This design was run with a modified .lib file in place of the original IHP SG13G2 PDK's. Gate delays, capacitances and power were changed (see the excerpt below), so these are not the results of the original IHP SG13G2. The PDK's .lef, .gds and wire RC files are unchanged.

`config.mk`:
```
export PLATFORM = ihp-sg13g2
export DESIGN_NAME = fp16_op_seq
export DESIGN_NICKNAME = d
export VERILOG_FILES = /design/src/rtl/fp16_op_seq.sv
export SDC_FILE = /design/constraint.sdc
export NUM_CORES = 1
export LEC_CHECK = 0
export BUFFER_PORTS_ARGS = -buffer_cell sg13g2_buf_4
export CORE_MARGIN = 24
export CORE_UTILIZATION = 52
export DETAILED_ROUTE_END_ITERATION = 16
export LIB_FILES = /design/modified/sg13g2_stdcell_typ_1p20V_25C.lib
export PLACE_DENSITY = 0.92
export SYNTH_ARGS = -nofsm -noshare
export SYNTH_HDL_FRONTEND = slang
export SYNTH_SLANG_ARGS = --single-unit
```
`constraint.sdc`:
```
create_clock -name clk -period 1.6 [get_ports clk]
set_input_delay 0.16 -clock clk [delete_from_list [all_inputs] [get_ports clk]]
set_output_delay 0.16 -clock clk [all_outputs]
set_load 0.02 [all_outputs]
```
`src/rtl/fp16_op_seq.sv`:
```
// Sequencer for a two-operand FP16 operation: unpacks A then B through a shared
// load unit, starts the execute unit and returns its result (or NaN on timeout).
module fp16_op_seq #(
    parameter int TIMEOUT = 64
) (
    input  logic        clk,
    input  logic        rst,
    input  logic        req_valid,
    output logic        req_ready,
    input  logic [1:0]  req_op,
    input  logic [15:0] req_a,
    input  logic [15:0] req_b,
    output logic        ld_enable,
    output logic [15:0] ld_data,
    input  logic        ld_valid,
    input  logic        ld_sign,
    input  logic [4:0]  ld_exp,
    input  logic [9:0]  ld_mant,
    output logic        a_sign,
    output logic [4:0]  a_exp,
    output logic [9:0]  a_mant,
    output logic        b_sign,
    output logic [4:0]  b_exp,
    output logic [9:0]  b_mant,
    output logic        exe_start,
    output logic [1:0]  exe_op,
    input  logic        exe_done,
    input  logic [15:0] exe_result,
    output logic        resp_valid,
    input  logic        resp_ready,
    output logic [15:0] resp_data,
    output logic        resp_err
);

    typedef enum logic [2:0] {
        S_IDLE,
        S_LOAD_A,
        S_GAP,
        S_LOAD_B,
        S_EXEC,
        S_WAIT,
        S_RESP
    } state_t;

    localparam logic [7:0]  CNT_LAST = 8'(TIMEOUT - 1);
    localparam logic [15:0] NAN_WORD = 16'h7E00;

    state_t      state_reg, state_next;
    logic [7:0]  cnt_reg, cnt_next;
    logic [15:0] opb_reg, opb_next;
    logic [1:0]  op_reg, op_next;
    logic [15:0] ld_data_reg, ld_data_next;
    logic [15:0] a_reg, a_next;
    logic [15:0] b_reg, b_next;
    logic [15:0] resp_data_reg, resp_data_next;
    logic        resp_err_reg, resp_err_next;
    logic        expired;

    assign expired = (cnt_reg == CNT_LAST);

    always_ff @(posedge clk) begin
        if (rst) begin
            state_reg     <= S_IDLE;
            cnt_reg       <= 8'd0;
            opb_reg       <= 16'd0;
            op_reg        <= 2'd0;
            ld_data_reg   <= 16'd0;
            a_reg         <= 16'd0;
            b_reg         <= 16'd0;
            resp_data_reg <= 16'd0;
            resp_err_reg  <= 1'b0;
        end else begin
            state_reg     <= state_next;
            cnt_reg       <= cnt_next;
            opb_reg       <= opb_next;
            op_reg        <= op_next;
            ld_data_reg   <= ld_data_next;
            a_reg         <= a_next;
            b_reg         <= b_next;
            resp_data_reg <= resp_data_next;
            resp_err_reg  <= resp_err_next;
        end
    end

    always_comb begin
        state_next     = state_reg;
        cnt_next       = cnt_reg;
        opb_next       = opb_reg;
        op_next        = op_reg;
        ld_data_next   = ld_data_reg;
        a_next         = a_reg;
        b_next         = b_reg;
        resp_data_next = resp_data_reg;
        resp_err_next  = resp_err_reg;
        case (state_reg)
            S_IDLE: begin
                if (req_valid) begin
                    // A goes straight into ld_data; only B needs its own copy.
                    ld_data_next = req_a;
                    opb_next     = req_b;
                    op_next      = req_op;
                    cnt_next     = 8'd0;
                    state_next   = S_LOAD_A;
                end
            end
            S_LOAD_A: begin
                if (ld_valid) begin
                    a_next     = {ld_sign, ld_exp, ld_mant};
                    state_next = S_GAP;
                end else if (expired) begin
                    resp_data_next = NAN_WORD;
                    resp_err_next  = 1'b1;
                    state_next     = S_RESP;
                end else begin
                    cnt_next = cnt_reg + 8'd1;
                end
            end
            S_GAP: begin
                ld_data_next = opb_reg;
                cnt_next     = 8'd0;
                state_next   = S_LOAD_B;
            end
            S_LOAD_B: begin
                if (ld_valid) begin
                    b_next     = {ld_sign, ld_exp, ld_mant};
                    state_next = S_EXEC;
                end else if (expired) begin
                    resp_data_next = NAN_WORD;
                    resp_err_next  = 1'b1;
                    state_next     = S_RESP;
                end else begin
                    cnt_next = cnt_reg + 8'd1;
                end
            end
            S_EXEC: begin
                cnt_next   = 8'd0;
                state_next = S_WAIT;
            end
            S_WAIT: begin
                if (exe_done) begin
                    resp_data_next = exe_result;
                    resp_err_next  = 1'b0;
                    state_next     = S_RESP;
                end else if (expired) begin
                    resp_data_next = NAN_WORD;
                    resp_err_next  = 1'b1;
                    state_next     = S_RESP;
                end else begin
                    cnt_next = cnt_reg + 8'd1;
                end
            end
            S_RESP: begin
                if (resp_ready) begin
                    state_next = S_IDLE;
                end
            end
            default: begin
                state_next = S_IDLE;
            end
        endcase
    end

    assign req_ready  = (state_reg == S_IDLE);
    assign ld_enable  = (state_reg == S_LOAD_A) || (state_reg == S_LOAD_B);
    assign exe_start  = (state_reg == S_EXEC);
    assign resp_valid = (state_reg == S_RESP);

    assign ld_data   = ld_data_reg;
    assign exe_op    = op_reg;
    assign resp_data = resp_data_reg;
    assign resp_err  = resp_err_reg;
    assign a_sign    = a_reg[15];
    assign a_exp     = a_reg[14:10];
    assign a_mant    = a_reg[9:0];
    assign b_sign    = b_reg[15];
    assign b_exp     = b_reg[14:10];
    assign b_mant    = b_reg[9:0];

endmodule

```
`ihp-sg13g2_excerpts/config.mk`:
```
# Excerpt of ihp-sg13g2/config.mk
# A value set with ?= is a default, which the design's own settings replace.
export DONT_USE_CELLS += \
sg13g2_lgcp_1 \
sg13g2_sighold \
sg13g2_slgcp_1 \
sg13g2_dfrbp_2
export IO_PLACER_V ?= Metal2
export IO_PLACER_H ?= Metal3
export MIN_ROUTING_LAYER    ?= Metal2
export MAX_ROUTING_LAYER    ?= Metal5
```
`ihp-sg13g2_excerpts/tech.lef`:
```
# Excerpt of ihp-sg13g2/lef/sg13g2_tech.lef
LAYER Metal1
  TYPE ROUTING ;
  DIRECTION HORIZONTAL ;
  PITCH 0.42 ;
  WIDTH 0.16 ;
END Metal1
LAYER Metal2
  TYPE ROUTING ;
  DIRECTION VERTICAL ;
  PITCH 0.48 ;
  WIDTH 0.20 ;
END Metal2
LAYER Metal3
  TYPE ROUTING ;
  DIRECTION HORIZONTAL ;
  PITCH 0.42 ;
  WIDTH 0.20 ;
END Metal3
LAYER Metal4
  TYPE ROUTING ;
  DIRECTION VERTICAL ;
  PITCH 0.48 ;
  WIDTH 0.20 ;
END Metal4
LAYER Metal5
  TYPE ROUTING ;
  DIRECTION HORIZONTAL ;
  PITCH 0.42 ;
  WIDTH 0.20 ;
END Metal5
# Excerpt of ihp-sg13g2/lef/sg13g2_stdcell.lef
SITE CoreSite
  CLASS CORE ;
  SIZE 0.48 BY 3.78 ;
END CoreSite
```
`ihp-sg13g2_excerpts/setRC.tcl`:
```
# Excerpt of ihp-sg13g2/setRC.tcl
# Resistance in kohm and capacitance in pF, per um of wire. Final timing uses extracted values instead.
set_layer_rc -layer Metal2 -resistance 2.53519E-03 -capacitance 1.69121E-04
set_layer_rc -layer Metal3 -resistance 1.54329E-03 -capacitance 1.82832E-04
set_layer_rc -layer Metal4 -resistance 6.31424E-04 -capacitance 1.66454E-04
set_layer_rc -layer Metal5 -resistance 6.84051E-04 -capacitance 8.57431E-05
set_wire_rc -signal -resistance 2.07259E-03 -capacitance 1.73072E-04
set_wire_rc -clock -resistance 2.48603E-03 -capacitance 1.44812E-04
```
`ihp-sg13g2_excerpts/modified/cells.lib`:
```
/* Modified .lib (not the original IHP SG13G2 values) */
/* Excerpt of the modified library that the flow read. Cells: for some kinds of gate, the type with
   the most total area after synthesis (run 1). Some cells of the worst setup path after synthesis
   (run 1) are included. Delay tables are given for some arcs of that path, cut to the rows and
   columns near its slews and loads. The other tables are samples, cut to their first index points.
   Everything else is left out. */
/* /design/modified/sg13g2_stdcell_typ_1p20V_25C.lib (modified) */
library (sg13g2_stdcell_typ_1p20V_25C) {
  delay_model : table_lookup;
  capacitive_load_unit (1,pf);
  leakage_power_unit : "1pW";
  time_unit : "1ns";
  voltage_unit : "1V";
  nom_voltage : 1.2;
  power_lut_template (POWER_7x7ds1) {
    variable_1 : input_transition_time;
    variable_2 : total_output_net_capacitance;
  }
  lu_table_template (TIMING_DELAY_7x7ds1) {
    variable_1 : input_net_transition;
    variable_2 : total_output_net_capacitance;
  }
  power_lut_template (passive_POWER_7x1ds1) {
    variable_1 : input_transition_time;
  }
  cell (sg13g2_a21oi_1) {
    area : 9.072;
    cell_leakage_power : 112.187;
    pin (Y) {
      direction : "output";
      function : "!((A1*A2)+B1)";
      max_capacitance : 0.3;
      timing () {
        related_pin : "A2";
        timing_sense : negative_unate;
        timing_type : combinational;
        cell_fall (TIMING_DELAY_7x7ds1) {
          index_1 ("0.0186, 0.0966");
          index_2 ("0.001, 0.0234, 0.039");
          values ( \
            "0.0472245, 0.149302, 0.218433", \
            "0.0783272, 0.18963, 0.259334" \
          );
        }
      }
      internal_power () {
        related_pin : "B1";
        rise_power (POWER_7x7ds1) {
          index_1 ("0.0186, 0.0966, 0.174");
          index_2 ("0.001, 0.0234, 0.039");
          values ( \
            "0.00326307, 0.00391413, 0.00385407", \
            "0.00317658, 0.00355201, 0.0036219", \
            "0.00340066, 0.00344063, 0.00352721" \
          );
        }
      }
    }
    pin (A1) {
      direction : "input";
      capacitance : 0.00262211;
      rise_capacitance : 0.00259775;
      fall_capacitance : 0.00264647;
    }
    pin (A2) {
      direction : "input";
      capacitance : 0.00265306;
      rise_capacitance : 0.00269336;
      fall_capacitance : 0.00261275;
    }
    pin (B1) {
      direction : "input";
      capacitance : 0.00250411;
      rise_capacitance : 0.00256546;
      fall_capacitance : 0.00244278;
    }
  }
  cell (sg13g2_and2_1) {
    area : 9.072;
    cell_leakage_power : 90.8226;
    pin (X) {
      direction : "output";
      function : "(A*B)";
      max_capacitance : 0.3;
      timing () {
        related_pin : "A";
        timing_sense : positive_unate;
        timing_type : combinational;
        cell_rise (TIMING_DELAY_7x7ds1) {
          index_1 ("0.0186, 0.0966, 0.174");
          index_2 ("0.001, 0.0234");
          values ( \
            "0.0735902, 0.149941", \
            "0.109321, 0.186752", \
            "0.132768, 0.211116" \
          );
        }
      }
    }
    pin (A) {
      direction : "input";
      capacitance : 0.00272054;
      rise_capacitance : 0.00272248;
      fall_capacitance : 0.00271859;
    }
    pin (B) {
      direction : "input";
      capacitance : 0.00271365;
      rise_capacitance : 0.00277077;
      fall_capacitance : 0.00265653;
    }
  }
  cell (sg13g2_buf_1) {
    area : 7.2576;
    cell_leakage_power : 138.999;
    pin (X) {
      direction : "output";
      function : "A";
      max_capacitance : 0.3;
    }
    pin (A) {
      direction : "input";
      capacitance : 0.00228602;
      rise_capacitance : 0.00231566;
      fall_capacitance : 0.00225639;
    }
  }
  cell (sg13g2_buf_8) {
    area : 23.5872;
    pin (X) {
      direction : "output";
      function : "A";
      max_capacitance : 2.4;
      timing () {
        related_pin : "A";
        timing_sense : positive_unate;
        timing_type : combinational;
        cell_fall (TIMING_DELAY_7x7ds1) {
          index_1 ("0.0186, 0.0966, 0.174");
          index_2 ("0.001, 0.1872");
          values ( \
            "0.0687145, 0.140157", \
            "0.109216, 0.181977", \
            "0.136181, 0.211301" \
          );
        }
      }
    }
    pin (A) {
      direction : "input";
      capacitance : 0.00865144;
      rise_capacitance : 0.00879594;
      fall_capacitance : 0.00850695;
    }
  }
  cell (sg13g2_dfrbpq_1) {
    area : 48.9888;
    cell_leakage_power : 510.516;
    pin (Q) {
      direction : "output";
      function : "IQ";
      max_capacitance : 0.3;
      timing () {
        related_pin : "CLK";
        timing_sense : non_unate;
        timing_type : rising_edge;
        cell_fall (TIMING_DELAY_7x7ds1) {
          index_1 ("0.0186, 0.0966, 0.174");
          index_2 ("0.001, 0.0234, 0.039");
          values ( \
            "0.166628, 0.225847, 0.263229", \
            "0.207246, 0.266601, 0.304131", \
            "0.234551, 0.293876, 0.331365" \
          );
        }
      }
    }
    pin (CLK) {
      direction : "input";
      capacitance : 0.00288047;
      rise_capacitance : 0.00308812;
      fall_capacitance : 0.0026382;
      internal_power () {
        rise_power (passive_POWER_7x1ds1) {
          index_1 ("0.0186, 0.0966");
          values ( \
            "0.0154655, 0.0149247" \
          );
        }
      }
    }
    pin (D) {
      direction : "input";
      capacitance : 0.0014764;
      rise_capacitance : 0.00146591;
      fall_capacitance : 0.00148691;
    }
    pin (RESET_B) {
      direction : "input";
      capacitance : 0.00529013;
      rise_capacitance : 0.00530045;
      fall_capacitance : 0.00528152;
    }
    ff (IQ,IQN) {
      clear : "RESET_B'";
      clocked_on : "CLK";
      next_state : "D";
    }
  }
  cell (sg13g2_inv_1) {
    area : 5.4432;
    cell_leakage_power : 39.692;
    pin (Y) {
      direction : "output";
      function : "!(A)";
      max_capacitance : 0.3;
      timing () {
        related_pin : "A";
        timing_sense : negative_unate;
        timing_type : combinational;
        cell_rise (TIMING_DELAY_7x7ds1) {
          index_1 ("0.0186, 0.0966, 0.174");
          index_2 ("0.001, 0.0234, 0.039");
          values ( \
            "0.0292019, 0.120554, 0.181955", \
            "0.0565634, 0.180878, 0.244726", \
            "0.0702322, 0.228663, 0.299957" \
          );
        }
      }
    }
    pin (A) {
      direction : "input";
      capacitance : 0.00352696;
      rise_capacitance : 0.00359062;
      fall_capacitance : 0.00346332;
    }
  }
  cell (sg13g2_mux2_1) {
    area : 18.144;
    cell_leakage_power : 152.73;
    pin (X) {
      direction : "output";
      function : "(!S*A0)+(S*A1)";
      max_capacitance : 0.3;
      timing () {
        related_pin : "A0";
        timing_sense : positive_unate;
        timing_type : combinational;
        cell_rise (TIMING_DELAY_7x7ds1) {
          index_1 ("0.0186, 0.0966, 0.174");
          index_2 ("0.001, 0.0234, 0.039");
          values ( \
            "0.120532, 0.228273, 0.295996", \
            "0.174713, 0.282962, 0.350832", \
            "0.211583, 0.321194, 0.389282" \
          );
        }
      }
    }
    pin (A0) {
      direction : "input";
      capacitance : 0.00278055;
      rise_capacitance : 0.00282301;
      fall_capacitance : 0.00273808;
    }
    pin (A1) {
      direction : "input";
      capacitance : 0.00288461;
      rise_capacitance : 0.0029269;
      fall_capacitance : 0.00284232;
    }
    pin (S) {
      direction : "input";
      capacitance : 0.00505031;
      rise_capacitance : 0.00509659;
      fall_capacitance : 0.00500403;
    }
  }
  cell (sg13g2_nand2_1) {
    area : 7.2576;
    cell_leakage_power : 53.6221;
    pin (Y) {
      direction : "output";
      function : "!(A*B)";
      max_capacitance : 0.3;
      timing () {
        related_pin : "B";
        timing_sense : negative_unate;
        timing_type : combinational;
        cell_fall (TIMING_DELAY_7x7ds1) {
          index_1 ("0.0966, 0.174, 0.3294");
          index_2 ("0.0234, 0.039, 0.0648");
          values ( \
            "0.183217, 0.254776, 0.371902", \
            "0.217958, 0.293042, 0.411776", \
            "0.27482, 0.3593, 0.486391" \
          );
        }
      }
      internal_power () {
        related_pin : "B";
        rise_power (POWER_7x7ds1) {
          index_1 ("0.0186, 0.0966, 0.174");
          index_2 ("0.001, 0.0234, 0.039");
          values ( \
            "0.00255114, 0.0027441, 0.00271182", \
            "0.00235163, 0.00256606, 0.00257286", \
            "0.00250378, 0.00248541, 0.00253394" \
          );
        }
      }
    }
    pin (A) {
      direction : "input";
      capacitance : 0.00282821;
      rise_capacitance : 0.00286909;
      fall_capacitance : 0.00278734;
    }
    pin (B) {
      direction : "input";
      capacitance : 0.00291856;
      rise_capacitance : 0.00303411;
      fall_capacitance : 0.002803;
    }
  }
  cell (sg13g2_nor2_1) {
    area : 7.2576;
    cell_leakage_power : 63.0219;
    pin (Y) {
      direction : "output";
      function : "!(A+B)";
      max_capacitance : 0.3;
    }
    pin (A) {
      direction : "input";
      capacitance : 0.00322312;
      rise_capacitance : 0.00319291;
      fall_capacitance : 0.00325333;
    }
    pin (B) {
      direction : "input";
      capacitance : 0.0030942;
      rise_capacitance : 0.00317234;
      fall_capacitance : 0.00301606;
    }
  }
  cell (sg13g2_nor3_1) {
    area : 9.072;
    pin (Y) {
      direction : "output";
      function : "!(A+B+C)";
      max_capacitance : 0.3;
      timing () {
        related_pin : "B";
        timing_sense : negative_unate;
        timing_type : combinational;
        cell_rise (TIMING_DELAY_7x7ds1) {
          index_1 ("0.0186, 0.0966");
          index_2 ("0.001, 0.0234, 0.039");
          values ( \
            "0.0656225, 0.248552, 0.374375", \
            "0.0887643, 0.274982, 0.401144" \
          );
        }
      }
    }
    pin (A) {
      direction : "input";
      capacitance : 0.00319164;
      rise_capacitance : 0.00314834;
      fall_capacitance : 0.00323493;
    }
    pin (B) {
      direction : "input";
      capacitance : 0.0032036;
      rise_capacitance : 0.00319341;
      fall_capacitance : 0.00321379;
    }
    pin (C) {
      direction : "input";
      capacitance : 0.00307269;
      rise_capacitance : 0.00315475;
      fall_capacitance : 0.00299062;
    }
  }
  cell (sg13g2_o21ai_1) {
    area : 9.072;
    cell_leakage_power : 81.0496;
    pin (Y) {
      direction : "output";
      function : "!((A1+A2)*B1)";
      max_capacitance : 0.3;
      timing () {
        related_pin : "A1";
        timing_sense : negative_unate;
        timing_type : combinational;
        cell_rise (TIMING_DELAY_7x7ds1) {
          index_1 ("0.0186, 0.0966");
          index_2 ("0.001, 0.0234");
          values ( \
            "0.0608258, 0.203501", \
            "0.086767, 0.232989" \
          );
        }
      }
    }
    pin (A1) {
      direction : "input";
      capacitance : 0.00310183;
      rise_capacitance : 0.00318705;
      fall_capacitance : 0.00301661;
    }
    pin (A2) {
      direction : "input";
      capacitance : 0.00307335;
      rise_capacitance : 0.00324534;
      fall_capacitance : 0.00290137;
    }
    pin (B1) {
      direction : "input";
      capacitance : 0.00295286;
      rise_capacitance : 0.00303565;
      fall_capacitance : 0.00287007;
    }
  }
  cell (sg13g2_or2_2) {
    area : 10.8864;
    cell_leakage_power : 191.656;
    pin (X) {
      direction : "output";
      function : "(A+B)";
      max_capacitance : 0.6;
      timing () {
        related_pin : "A";
        timing_sense : positive_unate;
        timing_type : combinational;
        cell_rise (TIMING_DELAY_7x7ds1) {
          index_1 ("0.0186, 0.0966, 0.174");
          index_2 ("0.001, 0.0468");
          values ( \
            "0.0579223, 0.120223", \
            "0.0940661, 0.157035", \
            "0.118757, 0.18359" \
          );
        }
      }
    }
    pin (A) {
      direction : "input";
      capacitance : 0.00218592;
      rise_capacitance : 0.00217549;
      fall_capacitance : 0.00219636;
    }
    pin (B) {
      direction : "input";
      capacitance : 0.00203243;
      rise_capacitance : 0.00207907;
      fall_capacitance : 0.00198579;
    }
  }
  cell (sg13g2_tiehi) {
    area : 7.2576;
    cell_leakage_power : 53.4208;
    pin (L_HI) {
      direction : "output";
      function : "1";
    }
  }
}
```
Results with the modified .lib:
* Use of the excerpt's cells after synthesis (run 1)
Cells by type:
- dfrbpq_1 | count 94, area 4604.9 sq um
- nand2_1 | count 107, area 776.6 sq um
- a21oi_1 | count 60, area 544.3 sq um
- nor2_1 | count 43, area 312.1 sq um
- mux2_1 | count 16, area 290.3 sq um
- nor3_1 | count 27, area 244.9 sq um
- and2_1 | count 16, area 145.2 sq um
- buf_1 | count 19, area 137.9 sq um
- inv_1 | count 18, area 98.0 sq um
- buf_8 | count 3, area 70.8 sq um
- o21ai_1 | count 7, area 63.5 sq um
- or2_2 | count 2, area 21.8 sq um
- tiehi | count 1, area 7.3 sq um
- types not in the excerpt (17) | count 58, area 693.0 sq um
- total | count 471, area 8010.5 sq um

* Cell delays on the worst setup path before layout (run 1)
OpenSTA, ideal clock, no wires.
Launch: path type register -> register, launch clock arrival 0.0000 ns
Arc by arc:
- dfrbpq_1 | pins CLK to Q, edges rise to fall, input transition 0.0000 ns, fanout 4, output load 0.0167 pF, cell delay 0.1984 ns
- buf_8 | pins A to X, edges fall to fall, input transition 0.0643 ns, fanout 10, output load 0.0303 pF, cell delay 0.1038 ns
- nor3_1 | pins B to Y, edges fall to rise, input transition 0.0309 ns, fanout 3, output load 0.0258 pF, cell delay 0.2721 ns
- nand2_1 | pins B to Y, edges rise to fall, input transition 0.3244 ns, fanout 9, output load 0.0247 pF, cell delay 0.2799 ns
- buf_1 | pins A to X, edges fall to fall, input transition 0.2058 ns, fanout 10, output load 0.0280 pF, cell delay 0.1965 ns
- nand2_1 | pins B to Y, edges fall to rise, input transition 0.1043 ns, fanout 1, output load 0.0027 pF, cell delay 0.0665 ns
- a21oi_1 | pins A2 to Y, edges rise to fall, input transition 0.0463 ns, fanout 1, output load 0.0015 pF, cell delay 0.0606 ns
At the end point: data arrival time 1.1778 ns, required time 1.4630 ns, path slack 0.2852 ns

Results with the modified .lib:
==> flow_summary.ini, run 1 <==
[routing]
metal2Wirelength_mm = 11.68
wirelength_mm = 20.98
drtPass1Iterations = 4
drt_iter0_drc = 363
wl_per_cell_um = 26.90
wl_metal4_mm = 1.092
drtAntennaViolNets = 0
drc = 0
avgViaCountPerCell = 5.553
wl_metal3_mm = 8.195
num_vias = 4331

[critical_path]
rrSetupSlack_ns = 0.1
r2r_cells = 7
crit_chain = buf_1, nand3b_1, o21ai_1, a22oi_1, buf_1, nor4_1, nor3_1
crit_top_cell = buf_1
critPathBufInv = 2
path_delay_family = simple AND/OR/NAND/NOR gates
r2r-start = state_reg[0]
end_kind = flop
worstSetupStartpointType = flop
critical_path.max_fanout = 8
path_class = reg2reg
arrival_ns = 1.75
slowest_stage = dfrbpq_1
rr_endpoint = cnt_reg[3]
required_ns = 1.85
slowest_delay_ns = 0.25

[placement]
dpl.hpwl_mm = 15.75
portBuffers = 142
place_inst = 718
post_dp_cell_area_sq_mm = 0.01077
place_ws_ns = 0.1782
place_congestion = 0.5429

[clocking]
clkTransAtPathRegs_ns = 0.04
root_buffer = buf_4
cts_htree_levels = 4
cts_buffers = 17
clockBufferDepth = 2
cts_tree = built
clock_latency_ns = 0.37
cts.sinks = 94

[yosys]
ys_top_cells_by_area = dfrbpq_1 (57%), nand2_1 (9.7%), a21oi_1 (6.8%), nor2_1 (3.9%), mux2_1 (3.6%)
ys_types = 30
netlist_instances = 471
yosys_warnings = 1
synth_top_area_frac = 0.5749
synth_area_sq_mm = 0.008011
yosys.area.top_type = dfrbpq_1
yosysSeqAreaShare = 0.5749
ys_ff_latch = 94
avgSynthCellArea_sq_um = 17.01

[die]
ios = 143
n_tap_cell = 0
num_rows = 32
die_w_um = 172.1
dieArea_sq_mm = 0.02962
core_sq_mm = 0.01498
initial_core_util = 0.5348
die_h_um = 172.1

[final_layout]
final_nets = 852
stdcell_count = 780
syn_to_final_growth_pct = 48.20
num-fill-cells = 559
drive_gt1_frac = 0.2218
antenna_cells = 0
final_area_sq_mm = 0.01187

[worst_hold_path]
holdCritPathClass = in2reg
holdCritStartpoint = exe_result[15]
worst_hold_path.num_cells = 3
worstHoldEndpoint = resp_data[15]

[sta]
finalSetupViolations = 0
period_needed_ns = 1.505
setup_slack_ns = 0.09519
max-slew-margin-rel = 0.8997
drv_fanout = 1
worst_pin_slew_ns = 0.2515
final_hold_viol_count = 0
final_max_slew_viol_count = 0
post-route-period-util = 0.9405
fmax_ghz = 0.6645
clock_skew_ns = 0.005138

[global_routing]
grtUsageTotal = 0.09712
grt-ovfl-total = 0
grt_pass1_vias = 4397
antenna_found_initial = 0
grt_pass1_wl_mm = 31.69
grt_max_degree = 17

[job]
drv_cap = 0

[power]
powerDensity_mw_per_mm2 = 639.6
p_leak_nw = 304.0
peakVddDrop_uv = 10130
design_power_total_mw = 7.593

[outcome]
failed_checks = max-fanout violations
outcome = complete, but fails checks
[worst max path at each step]
| stage | to | slack, ns | cells after the start | startpoint |
|---|---|---|---|---|
| 2_1_floorplan | opb_reg[10] | 0.29 | 6 | state_reg[0] |
| 3_3_place_gp | cnt_reg[3] | 0.26 | 7 | state_reg[0] |
| 3_5_place_dp | cnt_reg[3] | 0.18 | 7 | state_reg[0] |
| 4_1_cts | cnt_reg[3] | 0.16 | 7 | state_reg[0] |
| 5_1_grt | cnt_reg[7] | -0.01 | 7 | state_reg[0] |
| 6_report | cnt_reg[3] | 0.1 | 7 | state_reg[0] |
[cell families (layout without fill, tap and decap cells)]
family / count (synthesis) / in the layout / share of synthesized area
compound gates: 90 / 90 / 0.1141
simple gates: 223 / 223 / 0.2256
other cells: 1 / 94 / 0.0009060
mux: 16 / 16 / 0.03624
buf+inv: 47 / 263 / 0.04825
flops: 94 / 94 / 0.5749
[routing by layer]
layer / part of all wire / vias to the layer above / GRT usage
Metal3: 0.39 / 170 / 0.1326
Metal4: 0.052 / 7 / 0.007688
Metal5: 0.00076 / - / 0
Metal2: 0.56 / 1981 / 0.2643
Metal1: - / 2173 / -
[through the flow]
stage	hold slack [ns]	util	setup TNS, ns
finish	0.03442	0.7925	0
global route	0.001069	0.7925	-0.01334
CTS	0.01195	0.7909	0
detailed placement	0.3158	0.7189	0
global placement	0.3058	0.7189	0
floorplan	0.2751	-	0
[cells in the mapped netlist (all sizes together)]
cell type,number
nor3,30
nor2b,4
mux2,16
a21o,11
nor4,3
nand2,108
or3,1
nand2b,3
or2,4
and2,16
buf,29
o21ai,7
a221oi,10
a22oi,2
nand4,1
tiehi,1
nand3b,1
and3,3
nand3,4
inv,18
nor2,45
a21oi,60
dfrbpq,94
[layout by cell type (no fill, tap or decap), drive strengths merged]
master,netlist,routed
buf,29,203
nand2,108,108
dfrbpq,94,94
tiehi,1,94
a21oi,60,60
nor2,45,45
dlygate4sd3,0,42
nor3,30,30
inv,18,18
and2,16,16
mux2,16,16
a21o,11,11
a221oi,10,10
o21ai,7,7
nor2b,4,4
nand3,4,4
or2,4,4
and3,3,3
nor4,3,3
nand2b,3,3
a22oi,2,2
nand3b,1,1
nand4,1,1
or3,1,1
[where the power goes]
group          internal, mW  switching [mW]
clock network          1.24           0.606
logic                 0.568           0.411
registers              4.70          0.0627
total                  6.51            1.08
[worst min-delay path, cell delays in order]
cell and delay (ns):
buf_4 0.06, and2_1 0.07, a21o_1 0.08
[cell type report]
type / instances / area, sq um / share of cell area
Timing Repair Buffer: 226 / 3065 / 0.2581
Clock buffer: 19 / 410.1 / 0.03454
Inverter: 18 / 97.98 / 0.008253
Sequential cell: 94 / 4605 / 0.3879
Multi-Input combinational cell: 329 / 3012 / 0.2537
Tie cell: 94 / 682.2 / 0.05747
[repair_timing]
item | in CTS | in global routing
hold buffers | 41 | 1
setup buffers | 0 | 1
setup endpoints to repair | 0 | 1
endpoints found under the hold margin | 57 | 1
gates resized for setup | 0 | 0
Note: power is estimated with default switching activity, not from simulation.
==> run 2, diff against run 1 <==
--- a/config.mk
+++ b/config.mk
@@ -11,6 +11,7 @@
 export DETAILED_ROUTE_END_ITERATION = 16
 export LIB_FILES = /design/modified/sg13g2_stdcell_typ_1p20V_25C.lib
 export PLACE_DENSITY = 0.92
+export RECOVER_POWER = 25
 export SYNTH_ARGS = -nofsm -noshare
 export SYNTH_HDL_FRONTEND = slang
 export SYNTH_SLANG_ARGS = --single-unit
==> constraint.sdc (replaced) <==
create_clock -name clk -period 1.6 [get_ports clk]
set_input_delay 0.16 -clock clk [delete_from_list [all_inputs] [get_ports clk]]
set_output_delay 0.16 -clock clk [all_outputs]
set_load 0.1 [all_outputs]
Results with the modified .lib:
==> run 2 against run 1 <==
First-iteration DRC count fell by 6.6%. Die area did not move. Total power up 2.9%. Sequential cell count unchanged. Critical endpoint is now b_reg[6]. Sequential share of layout area rose by 1.1 points. Wire length is 0.23% lower. Highest routed layer is now Metal4. Critical path depth shrank 1. Sequential power is essentially flat. Global-route usage hardly changed. Largest cell class unchanged. The run still ends with max-fanout violations unresolved.
==> flow_summary.ini, run 2 (same netlist as run 1, synthesis figures left out) <==
[critical_path]
r2r_cells = 6
slowest_stage = nand3_1
critPathBufInv = 2
path_class = reg2reg
crit_top_cell = buf_1
startpoint = state_reg[0]
crit_chain = buf_1, nor2b_2, nand3_1, buf_1, nand2_1, a21oi_1
cp.depth = 6
r2r-start = state_reg[0]
rr_endpoint = b_reg[6]
end_kind = flop
required_ns = 1.83
critical_path.max_fanout = 8
worstSetupStartpointType = flop
arrival_ns = 1.69
slowest_delay_ns = 0.28
path_delay_family = simple AND/OR/NAND/NOR gates
rrSetupSlack_ns = 0.14

[clocking]
ctsResizeCount = 0
cts_buffers = 17
clockBufferDepth = 2
clkTransAtPathRegs_ns = 0.04
cts_htree_levels = 4
cts_tree = built
cts.sinks = 94
clock_latency_ns = 0.37
root_buffer = buf_4

[sta]
max-slew-margin-rel = 0.7976
setup_slack_ns = 0.1393
final_hold_viol_count = 0
period_needed_ns = 1.461
fmax_ghz = 0.6846
worst_pin_slew_ns = 0.5074
finalSetupViolations = 0
setup-tns-final_ns = 0
post-route-period-util = 0.9129
rsz0062_at_grt = false
drv_fanout = 1
clock_skew_ns = 0.004471
final_max_slew_viol_count = 0

[final_layout]
final_cell_mix = nand2_1 (106), buf_4 (102), dfrbpq_1 (94), tiehi (94), buf_1 (80)
final_nets = 849
drive_gt1_frac = 0.1699
layout_commonest_cell = nand2_1
stdcell_count = 777
final_area_sq_mm = 0.01155
syn_to_final_growth_pct = 44.14
antenna_cells = 0
num-fill-cells = 598

[power]
seqPwrFrac = 0.610
clkPwrFrac = 0.233
peakVddDrop_uv = 10870
pwr-share-comb = 0.157
p_sw_frac = 0.1743
powerDensity_mw_per_mm2 = 676.5
design_power_total_mw = 7.811
p_leak_nw = 306.8
p_int_mw = 6.450
power_switching_mw = 1.361

[outcome]
failed_checks = max-fanout violations
outcome = complete, but fails checks

[die]
ios = 143
n_tap_cell = 0
die_w_um = 172.1
num_rows = 32
core_sq_mm = 0.01498
initial_core_util = 0.5348
dieArea_sq_mm = 0.02962
die_h_um = 172.1

[global_routing]
antenna_found_initial = 0
grt_pass1_wl_mm = 31.90
grt_pass1_vias = 4408
grt_max_degree = 17
grt-ovfl-total = 0
grtUsageTotal = 0.09739

[routing]
drt_iter0_drc = 339
wirelength_mm = 20.93
wl_metal3_mm = 8.120
wl_metal4_mm = 1.195
drc = 0
drtAntennaViolNets = 0
avgViaCountPerCell = 5.547
num_vias = 4310
metal2Wirelength_mm = 11.62
wl_per_cell_um = 26.94
drtPass1Iterations = 4

[placement]
portBuffers = 142
place_inst = 717
dpl.hpwl_mm = 15.88
place_congestion = 0.5653
post_dp_cell_area_sq_mm = 0.01076
place_ws_ns = 0.1720

[worst_hold_path]
holdCritPathClass = in2reg
worstHoldEndpoint = resp_data[13]
holdCritStartpoint = exe_result[13]
worst_hold_path.num_cells = 3

[job]
drv_cap = 0
==> run 2: cell count changes in the layout (fill, tap and decap cells not counted), sizes merged <==
cell	before	now
buf	203	201
dlygate4sd3	42	41
==> run 2: worst max-delay path by stage <==
stage / endpoint / slack [ns]
2_1_floorplan: opb_reg[10] / 0.04
5_1_grt: b_reg[8] / 0.005
3_3_place_gp: b_reg[7] / 0.27
3_5_place_dp: b_reg[8] / 0.17
4_1_cts: b_reg[8] / 0.15
6_report: b_reg[6] / 0.14
==> run 2: cell type report <==
class                           instances  area [sq um]  area share
Sequential cell                        94          4605      0.3988
Timing Repair Buffer                  223          2725      0.2360
Multi-Input combinational cell        329          3026      0.2621
Tie cell                               94         682.2     0.05908
Inverter                               18         97.98    0.008485
Clock buffer                           19         410.1     0.03551
==> run 2: worst register-to-register path, stage by stage (launching register included) <==
cell,delay [ns]
dfrbpq_1,0.26
buf_1,0.20
nor2b_2,0.17
nand3_1,0.28
buf_1,0.23
nand2_1,0.09
a21oi_1,0.09
==> run 2: routing by layer <==
| metal | share of wire | global-route usage |
|---|---|---|
| Metal2 | 0.55 | 0.2686 |
| Metal3 | 0.39 | 0.1318 |
| Metal4 | 0.057 | 0.005689 |
| Metal5 | 0 | 0 |
==> run 2: timing repair <==
item,4_1_cts,5_1_grt
setup buffers,0,0
hold buffers,40,1
hold endpoints to repair,55,1
==> run 2: power groups by stage <==
stage / clock (mW) / sequential, mW / combinational, mW
finish: 1.82 / 4.76 / 1.23
floorplan: 0 / 5.13 / 0.430
global route: 1.94 / 4.77 / 1.30
detailed placement: 0 / 4.82 / 1.18
CTS: 1.86 / 4.76 / 1.28
global placement: 0 / 4.81 / 1.15
==> run 2: through the flow <==
stage               hold WS, ns  utilization
finish                  0.02077       0.7708
global placement         0.3065       0.7186
CTS                    0.005636       0.7896
global route           0.002697       0.7708
floorplan                0.2751            -
detailed placement       0.3150       0.7186
==> run 3, diff against run 2 <==
--- a/config.mk
+++ b/config.mk
@@ -7,10 +7,10 @@
 export LEC_CHECK = 0
 export BUFFER_PORTS_ARGS = -buffer_cell sg13g2_buf_4
 export CORE_MARGIN = 24
-export CORE_UTILIZATION = 52
+export CORE_UTILIZATION = 30
 export DETAILED_ROUTE_END_ITERATION = 16
 export LIB_FILES = /design/modified/sg13g2_stdcell_typ_1p20V_25C.lib
-export PLACE_DENSITY = 0.92
+export PLACE_DENSITY = 0.62
 export RECOVER_POWER = 25
 export SYNTH_ARGS = -nofsm -noshare
 export SYNTH_HDL_FRONTEND = slang
Results with the modified .lib:
==> run 3 against run 2 <==
The run still ends with max-fanout violations unresolved. Final cell count down 3.5%. Critical path type unchanged. Hold slack better by 0.0012 ns. Total power up 16%. Sequential cell count unchanged. Setup slack better by 0.015 ns. Core utilization down 33 points. Sequential share of layout area up 0.23 points.
==> flow_summary.ini, run 3 (same netlist as run 1, synthesis figures left out) <==
[sta]
setup-tns-final_ns = 0
clock_skew_ns = 0.003259
worst_pin_slew_ns = 0.4956
final_max_slew_viol_count = 0
post-route-period-util = 0.9035
period_needed_ns = 1.446
final_hold_viol_count = 0
max-slew-margin-rel = 0.8023
rsz0062_at_grt = false
setup_slack_ns = 0.1543
finalSetupViolations = 0
drv_fanout = 1
fmax_ghz = 0.6917

[die]
initial_core_util = 0.3092
die_w_um = 211.4
dieArea_sq_mm = 0.04469
core_sq_mm = 0.02591
die_h_um = 211.4
n_tap_cell = 0
ios = 143
num_rows = 42

[clocking]
cts_hold_buf = 10
cts_htree_levels = 4
clock_latency_ns = 0.33
ctsResizeCount = 0
postCtsSetupBuffers = 0
cts_buffers = 17
clkTransAtPathRegs_ns = 0.03
clockBufferDepth = 2
root_buffer = buf_8
cts.sinks = 94
cts_tree = built

[placement]
dpl.hpwl_mm = 15.93
portBuffers = 142
place_inst = 717
post_dp_cell_area_sq_mm = 0.01078
place_ws_ns = 0.1604
place_congestion = 0.5766

[power]
clkPwrFrac = 0.347
p_sw_frac = 0.1612
powerDensity_mw_per_mm2 = 788.4
p_int_mw = 7.591
peakVddDrop_uv = 12730
seqPwrFrac = 0.526
design_power_total_mw = 9.051
power_switching_mw = 1.459
p_leak_nw = 918.1
pwr-share-comb = 0.126

[outcome]
outcome = complete, but fails checks
failed_checks = max-fanout violations

[critical_path]
path_class = reg2reg
r2r_cells = 5
r2r-start = state_reg[0]
end_kind = flop
arrival_ns = 1.59
slowest_stage = dfrbpq_1
rrSetupSlack_ns = 0.15
rr_endpoint = state_reg[0]
worstSetupStartpointType = flop
critical_path.max_fanout = 8
slowest_delay_ns = 0.28
critPathCapture = state_reg[0]
startpoint = state_reg[0]
required_ns = 1.75
crit_chain = nand3b_1, o21ai_1, a22oi_1, buf_1, nor4_1

[final_layout]
stdcell_count = 750
final_nets = 822
syn_to_final_growth_pct = 43.31
final_cell_mix = nand2_1 (106), buf_4 (103), dfrbpq_1 (94), tiehi (94), buf_1 (77)
final_area_sq_mm = 0.01148
drive_gt1_frac = 0.1800
layout_commonest_cell = nand2_1
num-fill-cells = 1571
antenna_cells = 0

[global_routing]
antenna_found_initial = 0
grt_pass1_wl_mm = 29.07
grtUsageTotal = 0.05858
grt-ovfl-total = 0
grt_max_degree = 17
grt_pass1_vias = 4164

[routing]
wl_per_cell_um = 25.62
drt_iter0_drc = 149
wirelength_mm = 19.22
drc = 0
avgViaCountPerCell = 5.155
drtAntennaViolNets = 0
num_vias = 3866
drtPass1Iterations = 4

[worst_hold_path]
holdCritPathClass = in2reg

[job]
drv_cap = 0
-- run 3: cell types whose count changed in the layout (fill, tap and decap cells not counted), sizes merged --
cell	change
dlygate4sd3	-27
-- run 3: routing by layer --
metal	wire length (um)	global-route usage
Metal2	10390	0.1461
Metal3	8560	0.09374
Metal4	262	0
Metal5	0	0
-- run 3: worst min path at each step --
stage	from	end	slack (ns)	depth (start not counted)
floorplan	ld_mant[0]	a_reg[0]	0.28	2
global placement	resp_err	resp_err	0.31	2
detailed placement	cnt_reg[1]	cnt_reg[1]	0.32	2
CTS	ld_exp[0]	b_reg[10]	0.001	3
global route	req_b[15]	opb_reg[15]	0.0003	3
finish	ld_mant[6]	b_reg[6]	0.02	3
-- run 3: per-stage QoR --
step	util	hold WS (ns)
2_1_floorplan	-	0.2751
3_5_place_dp	0.4161	0.3154
3_3_place_gp	0.4161	0.3105
4_1_cts	0.4520	0.001364
5_1_grt	0.4431	0.0002691
6_report	0.4431	0.02193
-- run 3: worst max-delay path: cells and delay by family, from the launching register on --
kind | cells | cell delay (ns)
and+or+nand+nor | 2 | 0.46
AOI/OAI and AO/OA | 2 | 0.33
DFF | 1 | 0.28
buffers and inverters | 1 | 0.19
-- run 3: layout make-up --
| type | count | area, sq um | share of cell area |
|---|---|---|---|
| clock buffers | 19 | 767.5 | 0.06686 |
| flip-flops and latches | 94 | 4605 | 0.4011 |
| repair buffers | 196 | 2301 | 0.2004 |
| tie cells | 94 | 682.2 | 0.05943 |
| multi-input cells | 329 | 3026 | 0.2636 |
| inverters | 18 | 97.98 | 0.008535 |
-- run 3: power groups by stage --
| stage | combinational [mW] | clock [mW] | sequential [mW] |
|---|---|---|---|
| global route | 1.22 | 3.31 | 4.77 |
| floorplan | 0.430 | 0 | 5.13 |
| detailed placement | 1.18 | 0 | 4.82 |
| finish | 1.14 | 3.14 | 4.77 |
| global placement | 1.18 | 0 | 4.81 |
| CTS | 1.21 | 3.21 | 4.77 |
